**src/rtl/dz_countdown.sv**
```systemverilog
// Countdown sequencer: debounced start/pause and clear keys drive a START_VAL..0
// count stepped by a clock prescaler; outputs feed the dot-matrix digit stage.

module dz_key_db #(
    parameter int unsigned DB_CYCLES = 20000
) (
    input  logic clk,
    input  logic rst,
    input  logic key,
    output logic press
);
    localparam int unsigned CW = $clog2(DB_CYCLES + 1);
    localparam logic [CW-1:0] DB_LAST = CW'(DB_CYCLES - 1);

    logic          sync_d;
    logic          sync_q;
    logic          db_lvl;
    logic          db_lvl_d;
    logic [CW-1:0] db_cnt;

    always_ff @(posedge clk) begin
        if (rst) begin
            sync_d   <= 1'b0;
            sync_q   <= 1'b0;
            db_lvl   <= 1'b0;
            db_lvl_d <= 1'b0;
            db_cnt   <= '0;
        end else begin
            sync_d   <= key;
            sync_q   <= sync_d;
            db_lvl_d <= db_lvl;
            // A level change is accepted only after DB_CYCLES consecutive mismatches.
            if (sync_q == db_lvl) begin
                db_cnt <= '0;
            end else if (db_cnt == DB_LAST) begin
                db_lvl <= sync_q;
                db_cnt <= '0;
            end else begin
                db_cnt <= db_cnt + 1'b1;
            end
        end
    end

    assign press = db_lvl & ~db_lvl_d;
endmodule

module dz_countdown #(
    parameter int unsigned TICK_DIV  = 1000000,
    parameter int unsigned DB_CYCLES = 20000,
    parameter int unsigned START_VAL = 5
) (
    input  logic       clk,
    input  logic       rst,
    input  logic       key_start,
    input  logic       key_clr,
    output logic [2:0] num,
    output logic       running,
    output logic       done
);
    localparam int unsigned   PW         = $clog2(TICK_DIV);
    localparam logic [PW-1:0] PRESC_LAST = PW'(TICK_DIV - 1);
    localparam logic [2:0]    NUM_INIT   = 3'(START_VAL);

    typedef enum logic [1:0] {
        ST_IDLE,
        ST_RUN,
        ST_PAUSE,
        ST_DONE
    } state_t;

    state_t        state;
    logic [PW-1:0] presc;
    logic          start_press;
    logic          clr_press;
    logic          tick;

    dz_key_db #(.DB_CYCLES(DB_CYCLES)) u_db_start (
        .clk  (clk),
        .rst  (rst),
        .key  (key_start),
        .press(start_press)
    );

    dz_key_db #(.DB_CYCLES(DB_CYCLES)) u_db_clr (
        .clk  (clk),
        .rst  (rst),
        .key  (key_clr),
        .press(clr_press)
    );

    assign tick = (state == ST_RUN) && (presc == PRESC_LAST);

    always_ff @(posedge clk) begin
        if (rst) begin
            state   <= ST_IDLE;
            num     <= NUM_INIT;
            running <= 1'b0;
            done    <= 1'b0;
            presc   <= '0;
        end else begin
            done <= 1'b0;
            if (clr_press) begin
                state   <= ST_IDLE;
                num     <= NUM_INIT;
                running <= 1'b0;
                presc   <= '0;
            end else begin
                case (state)
                    ST_IDLE: begin
                        presc <= '0;
                        if (start_press) begin
                            state   <= ST_RUN;
                            running <= 1'b1;
                        end
                    end
                    ST_RUN: begin
                        // The RUN edge always advances the prescaler, even when pausing,
                        // so a tick coinciding with a pause press is still applied.
                        presc <= tick ? '0 : presc + 1'b1;
                        if (tick && num <= 3'd1) begin
                            num     <= 3'd0;
                            state   <= ST_DONE;
                            running <= 1'b0;
                            done    <= 1'b1;
                        end else begin
                            if (tick) begin
                                num <= num - 3'd1;
                            end
                            if (start_press) begin
                                state   <= ST_PAUSE;
                                running <= 1'b0;
                            end
                        end
                    end
                    ST_PAUSE: begin
                        if (start_press) begin
                            state   <= ST_RUN;
                            running <= 1'b1;
                        end
                    end
                    ST_DONE: begin
                        presc <= '0;
                        num   <= 3'd0;
                        if (start_press) begin
                            num     <= NUM_INIT;
                            state   <= ST_RUN;
                            running <= 1'b1;
                        end
                    end
                    default: begin
                        state   <= ST_IDLE;
                        num     <= NUM_INIT;
                        running <= 1'b0;
                        presc   <= '0;
                    end
                endcase
            end
        end
    end
endmodule

```
**config.mk**
```make
export PLATFORM = ihp-sg13g2
export DESIGN_NAME = dz_countdown
export DESIGN_NICKNAME = d
export VERILOG_FILES = /design/src/rtl/dz_countdown.sv
export SDC_FILE = /design/constraint.sdc
export NUM_CORES = 1
export LEC_CHECK = 0
export ABC_AREA = 1
export CORE_ASPECT_RATIO = 1.5
export CORE_UTILIZATION = 41
export DETAILED_ROUTE_END_ITERATION = 16
export DONT_BUFFER_PORTS = 1
export SYNTH_ARGS = -nofsm -noshare
export SYNTH_HDL_FRONTEND = slang
export SYNTH_SLANG_ARGS = --single-unit
```
**constraint.sdc**
```tcl
create_clock -name clk -period 2.1 [get_ports clk]
set_input_delay 0.315 -clock clk [delete_from_list [all_inputs] [get_ports clk]]
set_output_delay 0.315 -clock clk [all_outputs]
set_load 0.01 [all_outputs]
```
**ihp-sg13g2_excerpts/config.mk**
```make
# Some lines of ihp-sg13g2/config.mk
# A value set with ?= is a default, which the design's own settings replace.
export DONT_USE_CELLS += \
sg13g2_lgcp_1 \
sg13g2_sighold \
sg13g2_slgcp_1 \
sg13g2_dfrbp_2
export IO_PLACER_V ?= Metal2
export IO_PLACER_H ?= Metal3
export MIN_ROUTING_LAYER    ?= Metal2
export MAX_ROUTING_LAYER    ?= Metal5
```
**ihp-sg13g2_excerpts/tech.lef**
```lef
# Some lines of ihp-sg13g2/lef/sg13g2_tech.lef
LAYER Metal1
  TYPE ROUTING ;
  DIRECTION HORIZONTAL ;
  PITCH 0.42 ;
  WIDTH 0.16 ;
END Metal1
LAYER Metal2
  TYPE ROUTING ;
  DIRECTION VERTICAL ;
  PITCH 0.48 ;
  WIDTH 0.20 ;
END Metal2
LAYER Metal3
  TYPE ROUTING ;
  DIRECTION HORIZONTAL ;
  PITCH 0.42 ;
  WIDTH 0.20 ;
END Metal3
LAYER Metal4
  TYPE ROUTING ;
  DIRECTION VERTICAL ;
  PITCH 0.48 ;
  WIDTH 0.20 ;
END Metal4
LAYER Metal5
  TYPE ROUTING ;
  DIRECTION HORIZONTAL ;
  PITCH 0.42 ;
  WIDTH 0.20 ;
END Metal5
# Some lines of ihp-sg13g2/lef/sg13g2_stdcell.lef
SITE CoreSite
  CLASS CORE ;
  SIZE 0.48 BY 3.78 ;
END CoreSite
```
**ihp-sg13g2_excerpts/setRC.tcl**
```tcl
# Some lines of ihp-sg13g2/setRC.tcl
# kohm/um and pF/um, for estimates until the routed wires are extracted.
set_layer_rc -layer Metal2 -resistance 2.53519E-03 -capacitance 1.69121E-04
set_layer_rc -layer Metal3 -resistance 1.54329E-03 -capacitance 1.82832E-04
set_layer_rc -layer Metal4 -resistance 6.31424E-04 -capacitance 1.66454E-04
set_layer_rc -layer Metal5 -resistance 6.84051E-04 -capacitance 8.57431E-05
set_wire_rc -signal -resistance 2.07259E-03 -capacitance 1.73072E-04
set_wire_rc -clock -resistance 2.48603E-03 -capacitance 1.44812E-04
```
**ihp-sg13g2_excerpts/cells.lib**
```liberty
/* Parts of the Liberty data used for synthesis and timing (excerpt, values as in the source).
   Cells: for some kinds of gate, the type with the most total area after synthesis (run 1). Some
   cells of the worst setup path after layout (run 1) are included. Some of that path's arcs have
   their delay table, in full. The other tables are samples, cut to their first index points.
   Everything else is left out. */
/* ihp-sg13g2/lib/sg13g2_stdcell_typ_1p20V_25C.lib */
library (sg13g2_stdcell_typ_1p20V_25C) {
  delay_model : table_lookup;
  capacitive_load_unit (1,pf);
  leakage_power_unit : "1pW";
  time_unit : "1ns";
  voltage_unit : "1V";
  input_threshold_pct_fall : 50;
  input_threshold_pct_rise : 50;
  nom_temperature : 25;
  nom_voltage : 1.2;
  output_threshold_pct_fall : 50;
  output_threshold_pct_rise : 50;
  slew_lower_threshold_pct_fall : 20;
  slew_lower_threshold_pct_rise : 20;
  slew_upper_threshold_pct_fall : 80;
  slew_upper_threshold_pct_rise : 80;
  operating_conditions (sg13g2_stdcell_typ_1p20V_25C) {
    process : 1;
    temperature : 25;
    voltage : 1.2;
  }
  power_lut_template (POWER_7x7ds1) {
    variable_1 : input_transition_time;
    variable_2 : total_output_net_capacitance;
  }
  lu_table_template (TIMING_DELAY_7x7ds1) {
    variable_1 : input_net_transition;
    variable_2 : total_output_net_capacitance;
  }
  power_lut_template (passive_POWER_7x1ds1) {
    variable_1 : input_transition_time;
  }
  cell (sg13g2_dfrbpq_1) {
    area : 48.9888;
    cell_leakage_power : 510.516;
    pin (Q) {
      direction : "output";
      function : "IQ";
      max_capacitance : 0.3;
      timing () {
        related_pin : "CLK";
        timing_sense : non_unate;
        timing_type : rising_edge;
        cell_rise (TIMING_DELAY_7x7ds1) {
          index_1 ("0.0186, 0.0966, 0.174, 0.3294, 0.6408, 1.263, 2.5074");
          index_2 ("0.001, 0.0234, 0.039, 0.0648, 0.108, 0.18, 0.3");
          values ( \
            "0.156312, 0.221556, 0.264872, 0.336742, 0.456284, 0.655461, 0.98727", \
            "0.193883, 0.259702, 0.303134, 0.374646, 0.494267, 0.693571, 1.02603", \
            "0.219552, 0.28525, 0.328671, 0.400172, 0.519756, 0.718981, 1.05283", \
            "0.258003, 0.323679, 0.367198, 0.438686, 0.558207, 0.75734, 1.0894", \
            "0.313349, 0.378983, 0.422406, 0.494019, 0.613563, 0.812697, 1.14462", \
            "0.389671, 0.455303, 0.498808, 0.570266, 0.689911, 0.889149, 1.22102", \
            "0.492522, 0.55849, 0.601935, 0.673454, 0.793027, 0.992345, 1.32417" \
          );
        }
      }
    }
    pin (CLK) {
      direction : "input";
      capacitance : 0.00276968;
      internal_power () {
        rise_power (passive_POWER_7x1ds1) {
          index_1 ("0.0186, 0.0966, 0.174");
          values ( \
            "0.0110468, 0.0106605, 0.0106869" \
          );
        }
      }
    }
    pin (D) {
      direction : "input";
      capacitance : 0.00141962;
    }
    pin (RESET_B) {
      direction : "input";
      capacitance : 0.00508666;
    }
    ff (IQ,IQN) {
      clear : "RESET_B'";
      clocked_on : "CLK";
      next_state : "D";
    }
  }
  cell (sg13g2_inv_1) {
    area : 5.4432;
    cell_leakage_power : 63.0032;
    pin (Y) {
      direction : "output";
      function : "!(A)";
      max_capacitance : 0.3;
    }
    pin (A) {
      direction : "input";
      capacitance : 0.00286745;
    }
  }
  cell (sg13g2_nand2_1) {
    area : 7.2576;
    cell_leakage_power : 81.2456;
    pin (Y) {
      direction : "output";
      function : "!(A*B)";
      max_capacitance : 0.3;
      internal_power () {
        related_pin : "B";
        rise_power (POWER_7x7ds1) {
          index_1 ("0.0186, 0.0966");
          index_2 ("0.001, 0.0234");
          values ( \
            "0.00191815, 0.00206323", \
            "0.00176814, 0.00192937" \
          );
        }
      }
    }
    pin (A) {
      direction : "input";
      capacitance : 0.00288593;
    }
    pin (B) {
      direction : "input";
      capacitance : 0.00297812;
    }
  }
  cell (sg13g2_nand4_1) {
    area : 10.8864;
    pin (Y) {
      direction : "output";
      function : "!(A*B*C*D)";
      max_capacitance : 0.3;
      timing () {
        related_pin : "A";
        timing_sense : negative_unate;
        timing_type : combinational;
        cell_fall (TIMING_DELAY_7x7ds1) {
          index_1 ("0.0186, 0.0966, 0.174, 0.3294, 0.6408, 1.263, 2.5074");
          index_2 ("0.001, 0.0234, 0.039, 0.0648, 0.108, 0.18, 0.3");
          values ( \
            "0.0571422, 0.23621, 0.358715, 0.560983, 0.899797, 1.46363, 2.40448", \
            "0.0832838, 0.269501, 0.392465, 0.595222, 0.934148, 1.49842, 2.43911", \
            "0.101703, 0.302745, 0.426483, 0.629321, 0.968394, 1.53301, 2.47339", \
            "0.128065, 0.362824, 0.492718, 0.69756, 1.03638, 1.60097, 2.54196", \
            "0.166688, 0.458366, 0.607765, 0.829731, 1.17673, 1.74079, 2.68016", \
            "0.222943, 0.598115, 0.783269, 1.04512, 1.43144, 2.02012, 2.9652", \
            "0.306275, 0.798252, 1.03454, 1.36326, 1.83016, 2.50546, 3.51282" \
          );
        }
      }
    }
    pin (A) {
      direction : "input";
      capacitance : 0.00287103;
    }
    pin (B) {
      direction : "input";
      capacitance : 0.00301034;
    }
    pin (C) {
      direction : "input";
      capacitance : 0.00302907;
    }
    pin (D) {
      direction : "input";
      capacitance : 0.00299934;
    }
  }
  cell (sg13g2_nor2_1) {
    area : 7.2576;
    cell_leakage_power : 82.9235;
    pin (Y) {
      direction : "output";
      function : "!(A+B)";
      max_capacitance : 0.3;
    }
    pin (A) {
      direction : "input";
      capacitance : 0.00304068;
    }
    pin (B) {
      direction : "input";
      capacitance : 0.00291906;
    }
  }
}
```
## Cells and area after synthesis (run 1), for the excerpt's cell types

Instances and area:

| library cell | count | area of all instances (um2) |
|---|---|---|
| dfrbpq_1 | 65 | 3184.3 |
| nand2_1 | 62 | 450.0 |
| nor2_1 | 58 | 420.9 |
| inv_1 | 58 | 315.7 |
| nand4_1 | 8 | 87.1 |
| types not in the excerpt (18) | 128 | 1248.3 |
| all cells | 379 | 5706.3 |

## Worst setup path after layout (run 1), arc by arc

Loads are pin plus wire capacitance. Wire resistance can move a delay away from a plain table lookup.

- Path type: register -> register
- Launch clock arrival: 0.2883 ns

Arc by arc:

| library cell | arc | edge in and out | wire delay to the input (ns) | input transition (ns) | output load (pF) | cell delay (ns) | output arrival (ns) |
|---|---|---|---|---|---|---|---|
| dfrbpq_1 | CLK -> Q | rise -> rise | 0.0000 | 0.0272 | 0.0201 | 0.2160 | 0.5043 |
| nand3_1 | A -> Y | rise -> fall | 0.0002 | 0.0888 | 0.0176 | 0.1751 | 0.6796 |
| nor3_2 | C -> Y | fall -> rise | 0.0001 | 0.1683 | 0.0080 | 0.1177 | 0.7974 |
| nand4_1 | A -> Y | rise -> fall | 0.0001 | 0.1050 | 0.0176 | 0.2246 | 1.0221 |
| nor3_2 | C -> Y | fall -> rise | 0.0001 | 0.2244 | 0.0104 | 0.1398 | 1.1621 |
| nand4_1 | A -> Y | rise -> fall | 0.0002 | 0.1249 | 0.0165 | 0.2229 | 1.3851 |
| nor3_2 | C -> Y | fall -> rise | 0.0002 | 0.2162 | 0.0200 | 0.1890 | 1.5743 |
| nand2_2 | A -> Y | rise -> fall | 0.0002 | 0.1769 | 0.0194 | 0.1192 | 1.6936 |
| nor2_2 | B -> Y | fall -> rise | 0.0002 | 0.0920 | 0.0071 | 0.0725 | 1.7663 |
| nor2_1 | B -> Y | rise -> fall | 0.0000 | 0.0582 | 0.0079 | 0.0526 | 1.8190 |
| nor3_1 | C -> Y | fall -> rise | 0.0001 | 0.0469 | 0.0038 | 0.0892 | 1.9083 |
| nor2_1 | A -> Y | rise -> fall | 0.0000 | 0.0967 | 0.0035 | 0.0595 | 1.9678 |

- Data arrival time: 1.9678 ns
- Data required time: 2.2736 ns
- Path slack: 0.3058 ns

==> metrics, run 1 <==
Hold-fix buffers, CTS 0; number of antenna violations at the first check in global routing 0; vias in the first global route 2357; Clock Path Buffers 2; most frequent cell after synthesis dfrbpq_1; GRT Residual Overflow 0; drt wl/cell 16.28 um; CTS buffer count 17; initial core utilization 42.50%; # IOs 9; Layout area overhead 22.83%; Skew-Pair Late Insertion Delay 0.29 ns; clock sinks 65; DRC errors left 0; pins over their fanout limit 1; failing checks max-fanout violations; Clk Tree Root Cell buf_8; Clk pin slew, worst setup/hold paths 0.03 ns; largest net degree at the start of global routing 17; main area contributors after synthesis dfrbpq_1 (56%), nand2_1 (7.9%), nor2_1 (7.4%), nor3_1 (6.4%), inv_1 (5.5%); die height 179.5 um; Avg Cell Area, Syn 15.06 um2; Synth Register Bits 65; CP endpoint kind flip-flop; achievable frequency 557.3 MHz; ANT nets after route 0; total die area 23570 um2; simple-gate share of the synthesized area 30.40%; fin. max-slew vios 0; Reg power frac 50.6%; Netlist cell types 23; CP startpoint kind flip-flop; multiplexer share of the synthesized area 0%; prevailing post-synth register cell dfrbpq_1; final net count 467; Port-buffer cells 0; register area share after synthesis 55.80%; Routed WL 7748 um; CORE AREA 13430 um2; largest family of logic cells by synthesized area simple AND/OR/NAND/NOR gates; Compound-Gate Fraction of Synth Area 6.486%; RSZ-0062 raised after global routing false; Int Pwr 2.839 mW; Clk pwr share 48.6%; Tapcell Cnt 0; Hold WC Path Type primary input to flip-flop; Power, Total 3.318 mW; status complete, but fails checks; vias after detailed routing 2379; final setup vio count 0; first-pass GRT wire length 13160 um; post-CTS setup buffer count 0; Hold Vio Cnt, Final 0; drt first-iter violations 94; Tot GR Track Use 5.066%; most frequent cells after synthesis dfrbpq_1 (65), nand2_1 (62), inv_1 (58), nor2_1 (58), nor3_1 (40); Via density 4.998; max cap viols 0; Data arrival, critical path 1.97 ns; sw frac 14.42%; Slew headroom 90.66%; share of layout cells above drive strength 1 6.933%; post-route minimum period 1.794 ns; final worst path period share 85.44%; Pwr per Cell Area 473.3 nW/um2; H-tree Lvls 4; P_sw 0.4784 mW; diode count 0; Req. time, crit path 2.27 ns; XOR/XNOR share of the synthesized area 0.5087%; Placement Rows 37; Setup TNS Final 0 ns; Worst Path Max Fanout 5; post-synth top area share 55.80%; yosys warns 1; CTS resizes 0; Syn Std Cell Area 5706 um2; DPL Wire Length 5835 um; Worst-Margin Slew 0.2343 ns; Worst VDD drop 9.437 mV; critical path type flip-flop to flip-flop; Mapped Cells 379; TritonCTS clock tree built; placed cell count 444; largest area contributor in the netlist dfrbpq_1; first-pass iteration count of the detailed router 4; die width 131.3 um; Non-Filler Instances 476; logic gate share of total power 0.8%; Final GP Congestion 0.4615; Leak 426.8 nW; Setup Skew 0.004497 ns
## worst max-delay path, cell delays in order, from the launching register on
cell and delay [ns]:
dfrbpq_1 0.22, nand3_1 0.18, nor3_2 0.12, nand4_1 0.22
nor3_2 0.14, nand4_1 0.22, nor3_2 0.19, nand2_2 0.12
nor2_2 0.07, nor2_1 0.05, nor3_1 0.09, nor2_1 0.06
## layout by cell type (no fill, tap or decap), drive strengths merged
master / Yosys / final
a21oi: 18 / 18
a221oi: 6 / 6
a22oi: 1 / 1
buf: 8 / 26
dfrbpq: 65 / 65
inv: 59 / 74
nand2: 65 / 65
nand2b: 4 / 4
nand3: 12 / 12
nand4: 8 / 8
nor2: 61 / 61
nor2b: 12 / 12
nor3: 43 / 43
nor4: 1 / 1
o21ai: 12 / 12
or3: 1 / 1
tiehi: 1 / 65
xor2: 2 / 2
## registers in the layout, summed over array words and instances (netlist names), 2 cells and up
name and count:
num 3, u_db_start.db_cnt 15, state 2, u_db_clr.db_cnt 15
presc 20
## worst paths after layout
check	start	end	cells after the start	slack [ns]
max reg2reg	presc[0]	presc[18]	11	0.31
max	presc[0]	presc[18]	11	0.31
min reg2reg	u_db_clr.sync_d	u_db_clr.sync_q	1	0.26
min	rst	u_db_start.sync_d	1	0.07
## power groups by stage
stage               Clock, mW  Sequential [mW]  Combinational [mW]
detailed placement          0             1.69              0.0254
global route             1.70             1.68              0.0318
CTS                      1.65             1.68              0.0254
finish                   1.61             1.68              0.0268
global placement            0             1.69              0.0255
floorplan                   0             1.69              0.0218
## per-stage QoR
stage / setup slack (ns) / hold WS, ns / cell area [um2] / utilization (%)
2_1_floorplan: 0.5509 / 0.2432 / 6171 / -
3_3_place_gp: 0.3946 / 0.2448 / 6178 / 46.01
3_5_place_dp: 0.3427 / 0.2492 / 6178 / 46.01
4_1_cts: 0.3191 / 0.06354 / 7009 / 52.20
5_1_grt: 0.06431 / 0.05061 / 7009 / 52.20
6_report: 0.3058 / 0.07407 / 7009 / 52.20
## logic make-up (layout without fill, tap and decap cells)
group           Yosys count  in the layout
other cells               1             65
flops                    65             65
simple gates            207            207
xor+xnor                  2              2
compound gates           37             37
buf+inv                  67            100
## routing by layer
layer,GRT usage [%],wire (um)
Metal4,0,74
Metal2,14.17,4756
Metal5,0,0
Metal3,7.115,2918
## area by class of cell
| type | instances | area [um2] |
|---|---|---|
| Clock buffer | 17 | 749.3 |
| Clock inverter | 15 | 81.65 |
| Fill cell | 795 | 6418 |
| Inverter | 59 | 323.0 |
| Multi-Input combinational cell | 246 | 2134 |
| Sequential cell | 65 | 3184 |
| Tie cell | 65 | 471.7 |
| Timing Repair Buffer | 9 | 65.32 |
No activity file was read; power rests on OpenSTA's default activity.
==> inputs of run 2 (changes only) <==
==> constraint.sdc (replaced) <==
create_clock -name clk -period 2.1 [get_ports clk]
set_input_delay 0.105 -clock clk [delete_from_list [all_inputs] [get_ports clk]]
set_output_delay 0.105 -clock clk [all_outputs]
set_load 0.01 [all_outputs]
==> run 2 against run 1 <==
The run still ends with max-fanout violations unresolved; core utilization increased by 0.36 points; flip-flop and latch count stayed put; worst hold slack better by 0.19 ns; clock power barely moved; sequential share of layout area decreased by 0.32 points; design area up 0.70%; first-iteration DRC count increased by 28%; die area stayed put; sequential power is essentially flat; register-to-register slack lost 0.03 ns; final cell count grew 0.63%; non-clock buffer count up 3; critical path type unchanged; largest cell class unchanged; largest power group unchanged; highest routed layer unchanged.
==> metrics, run 2 (synthesized netlist as in run 1, its figures left out) <==
status complete, but fails checks; failing checks max-fanout violations; Tot GR Track Use 5.036%; Data arrival, critical path 2.00 ns; Req. time, crit path 2.27 ns; Port-buffer cells 0; WP buf/inv 0; pins over their fanout limit 1; CP Cell Sequence nand3_1 -> nor3_2 -> nand4_1 -> nor3_2 -> nand4_1 -> nor3_2 -> nand2_2 -> nor2_2 -> nand3_1 -> nand2_1 -> nor2b_2; final net count 470; ANT nets after route 0; r2r startpoint presc[0]; largest net degree at the start of global routing 17; crit-path max cell delay 0.23 ns; DPL Wire Length 5847 um; max FFs per register 20; diode count 0; fin. max-slew vios 0; first-pass iteration count of the detailed router 4; multi-input logic area 2134 um2; GRT Residual Overflow 0; DRC errors left 0; Layout area overhead 23.69%; CP endpoint kind flip-flop; Worst R2R End presc[19]; Leak 424.1 nW; first-pass GRT wire length 13330 um; H-tree Lvls 4; critical path type flip-flop to flip-flop; Final GP Congestion 0.4588; Skew-Pair Late Insertion Delay 0.29 ns; Hold Path Origin u_db_start.db_cnt[0]; TritonCTS clock tree built; CORE AREA 13430 um2; Hold-fix buffers, CTS 3; Clock Path Buffers 2; Top Registers presc (20), u_db_clr.db_cnt (15), u_db_start.db_cnt (15); Worst VDD drop 8.721 mV; initial core utilization 42.50%; vias after detailed routing 2411; Clk Tree Root Cell buf_8; Non-Filler Instances 479; die height 179.5 um; # IOs 9; sequential cell area 3184 um2; Worst-Margin Slew 0.2416 ns; most frequent cells in the layout inv_1 (73), dfrbpq_1 (65), tiehi (65); placed cell count 444; slowest CP cell nand4_1; post-CTS setup buffer count 0; CTS resizes 0; drt wl/cell 16.25 um; Setup TNS Final 0 ns; hold path depth 1; Tapcell Cnt 0; total die area 23570 um2; Slew headroom 90.36%; most common cell after layout, fill and taps aside inv_1; most flop-heavy register presc; crit-path most repeated cell nor3_2; share of layout cells above drive strength 1 6.889%; Clk pin slew, worst setup/hold paths 0.03 ns; Worst Path Max Fanout 5; Routed WL 7785 um; Final Util 52.57%; vias in the first global route 2436; RSZ-0062 raised after global routing false; CTS buffer count 17; Hold WC Path Type flip-flop to flip-flop; number of antenna violations at the first check in global routing 0; Power, Total 3.314 mW; max cap viols 0; Pwr per Cell Area 469.6 nW/um2; Filler cells 795; cells on worst reg2reg path 11; clock sinks 65; Hold Vio Cnt, Final 0; Setup Skew 0.01024 ns; Largest delay share family, worst path simple AND/OR/NAND/NOR gates; Hold Path End u_db_start.db_cnt[0]; post-route minimum period 1.824 ns; final setup vio count 0; final worst path period share 86.85%; Reg2Reg Setup Slack 0.28 ns; Placement Rows 37; achievable frequency 548.3 MHz; Via density 5.033; CP startpoint kind flip-flop; die width 131.3 um; Hold Slack 0.2683 ns; drt first-iter violations 120
==> run 2: cell count changes in the layout (fill, tap and decap cells not counted), sizes merged <==
| cell | change |
|---|---|
| dlygate4sd3 | +3 |
==> run 2: power by group <==
part           switching [mW]  internal [mW]
clock network           0.446           1.16
registers             0.00130           1.68
logic                  0.0246        0.00719
==> run 2: worst max-delay path by stage <==
stage | cells after the start | startpoint | slack, ns | to
6_report | 11 | presc[0] | 0.28 | presc[19]
5_1_grt | 11 | presc[0] | 0.09 | presc[19]
4_1_cts | 11 | presc[0] | 0.31 | presc[19]
3_5_place_dp | 11 | presc[0] | 0.33 | presc[19]
3_3_place_gp | 11 | presc[0] | 0.38 | presc[19]
2_1_floorplan | 11 | presc[0] | 0.55 | presc[19]
==> run 2: layer usage <==
layer / vias to the layer above / wire length (um) / global-route usage (%)
Metal1: 1399 / - / -
Metal2: 986 / 4769 / 14.03
Metal3: 26 / 2920 / 7.115
Metal4: 0 / 95 / 0
Metal5: - / 0 / 0
==> run 2: worst reg2reg max path: stages, from the launching register on <==
cell and delay [ns]:
dfrbpq_1 0.22, nand3_1 0.20, nor3_2 0.13, nand4_1 0.23
nor3_2 0.13, nand4_1 0.23, nor3_2 0.18, nand2_2 0.11
nor2_2 0.08, nand3_1 0.07, nand2_1 0.04, nor2b_2 0.09
==> run 2: cell type report <==
cell class	count	area share (%)
repair buffers	12	1.620
flip-flops and latches	65	45.12
multi-input cells	246	30.23
tie cells	65	6.684
clock inverters	15	1.157
inverters	59	4.576
clock buffers	17	10.62
==> run 2: through the flow <==
stage                     setup WS [ns]  instance area (um2)
after global placement           0.3817                 6178
after detailed placement         0.3260                 6178
final                            0.2762                 7058
after floorplan                  0.5509                 6171
after CTS                        0.3068                 7058
after global routing            0.08927                 7058
==> inputs of run 3 (changes only) <==
Settings changed: ABC_AREA 1 to default, ABC_CLOCK_PERIOD_IN_PS from default to 2100.
==> run 3 against run 2 <==
The run still ends with max-fanout violations unresolved; design area increased by 5.5%; final cell count decreased by 3.1%; power increased by 0.66%; largest power group unchanged.
==> metrics, run 3 <==
placed cell area 6557 um2; ANT nets after route 0; Clk Tree Root Cell buf_8; vias after detailed routing 2657; TritonCTS clock tree built; initial core utilization 41.69%; share of layout cells above drive strength 1 5.819%; Port-buffer cells 0; slowest CP cell nand4_1; Layout area overhead 21.90%; CP Cell Sequence nand4_1 -> nor2_2 -> nand4_1 -> nand2_2 -> buf_1 -> buf_1 -> nor2_1; P_sw 0.4932 mW; Skew-Pair Late Insertion Delay 0.30 ns; pins over their fanout limit 1; CTS buffer count 17; Placement Rows 39; post-CTS setup buffer count 0; max cap viols 0; Leak 488.8 nW; CORE AREA 14650 um2; Metal4 WL 269 um; Int Pwr 2.842 mW; most frequent cells in the layout dfrbpq_1 (65), tiehi (65), nor2_1 (51); Metal2 Wirelength 5445 um; Setup TNS Final 0 ns; most frequent cells after synthesis dfrbpq_1 (65), nor2_1 (51), nand3_1 (26); Final GP Congestion 0.4515; Worst Path Max Fanout 6; prevailing post-synth register cell dfrbpq_1; yosys warns 1; Mapped Cells 362; Netlist cell types 34; Hold-fix buffers, CTS 3; global route hottest layer Metal2; most frequent cell after synthesis dfrbpq_1; Final Instance Area 7444 um2; post-route minimum period 1.525 ns; drt wl/cell 19.21 um; RSZ-0062 raised after global routing false; Data arrival, critical path 1.69 ns; CTS resizes 0; Metal3 wire len 3199 um; diode count 0; number of antenna violations at the first check in global routing 0; register area share after synthesis 52.14%; Metal4 usage 0.09287%; drt first-iter violations 135; first-pass iteration count of the detailed router 4; Clk pin slew, worst setup/hold paths 0.03 ns; Setup Skew 0.01154 ns; Syn Std Cell Area 6107 um2; most flop-heavy register presc; main area contributors after synthesis dfrbpq_1 (52%), nor2_1 (6.1%), xnor2_1 (4.0%), nand3_1 (3.9%), xor2_1 (3.6%); Reg power frac 50.3%; DRC errors left 0; max FFs per register 20; fin. max-slew vios 0; Top Registers presc (20), u_db_clr.db_cnt (15), u_db_start.db_cnt (15); Worst VDD drop 4.044 mV; achievable frequency 655.7 MHz; Clk pwr share 48.8%; Tot GR Track Use 5.490%; grt Metal2 use 15.25%; Via density 5.726; largest net degree at the start of global routing 17; final worst path period share 72.62%; Hold WC Path Type flip-flop to flip-flop; Slew headroom 84.46%; final setup vio count 0; logic gate share of total power 0.9%; Tapcell Cnt 0; die height 184.5 um; vias in the first global route 2613; Synth Register Bits 65; Hold Vio Cnt, Final 0; DPL Wire Length 6519 um; largest area contributor in the netlist dfrbpq_1; Worst-Margin Slew 0.3897 ns; post-synth top area share 52.14%; sw frac 14.78%; GRT Residual Overflow 0; total die area 24840 um2; final net count 455; critical path type flip-flop to flip-flop; CP startpoint kind flip-flop; # IOs 9; die width 134.7 um; crit-path max cell delay 0.29 ns; CP endpoint kind flip-flop; clock sinks 65; status complete, but fails checks; failing checks max-fanout violations; Pwr per Cell Area 448.1 nW/um2; Routed WL 8914 um; Avg Cell Area, Syn 16.87 um2; H-tree Lvls 4; grt Metal3 use 7.469%; Clock Path Buffers 2; first-pass GRT wire length 15360 um; Req. time, crit path 2.27 ns
==> run 3: area by class of cell <==
class                           instances  area (um2)
Tie cell                               65       471.7
Timing Repair Buffer                   17       150.6
Sequential cell                        65        3184
Inverter                               14       76.20
Clock inverter                         15       81.65
Clock buffer                           17       749.3
Fill cell                             821        7203
Multi-Input combinational cell        271        2731
==> run 3: cell families (layout without fill, tap and decap cells) <==
family	after synthesis	count (layout)	share of synthesized area (%)
and+or+nand+nor	188	188	28.58
DFF	65	65	52.14
AOI/OAI and AO/OA	50	50	8.225
xor gates and xnor gates	32	32	7.606
buffers and inverters	25	63	3.030
other	1	65	0.1188
muxes	1	1	0.2971
==> run 3: metrics by stage <==
step / setup slack, ns / std cells / power, mW / util [%] / hold slack (ns)
6_report: 0.5749 / 464 / 3.336 / 50.82 / 0.2574
5_1_grt: 0.3626 / 464 / 3.427 / 50.82 / 0.2642
4_1_cts: 0.5271 / 463 / 3.361 / 50.77 / 0.2599
3_5_place_dp: 0.5294 / 428 / 1.716 / 44.77 / 0.1634
3_3_place_gp: 0.5826 / 428 / 1.716 / 44.77 / 0.1622
2_1_floorplan: 0.9079 / 426 / 1.714 / - / 0.1951
==> run 3: routing by layer <==
metal   vias to the layer above  part of all wire, %
Metal3                       65                   36
Metal4                        0                  3.0
Metal2                     1157                   61
Metal5                        -                    0
Metal1                     1435                    -
==> run 3: worst paths after layout <==
path / cells after the start / from / slack [ns] / endpoint
worst max-delay path: 7 / u_db_start.db_cnt[0] / 0.57 / u_db_start.db_cnt[14]
worst min-delay path: 1 / u_db_clr.sync_d / 0.26 / u_db_clr.sync_q
worst max register to register: 7 / u_db_start.db_cnt[0] / 0.57 / u_db_start.db_cnt[14]
worst min register to register: 1 / u_db_clr.sync_d / 0.26 / u_db_clr.sync_q
==> run 3: power groups by stage <==
stage	Combinational, mW	Sequential (mW)	Clock, mW
6_report	0.0310	1.68	1.63
5_1_grt	0.0361	1.68	1.71
4_1_cts	0.0291	1.68	1.65
3_5_place_dp	0.0241	1.69	0
3_3_place_gp	0.0239	1.69	0
2_1_floorplan	0.0223	1.69	0
==> run 3: worst max-delay path, delay by kind of cell (launching register included) <==
kind          cells  cell delay [ns]
buf+inv           2             0.30
flops             1             0.23
simple gates      5             0.88
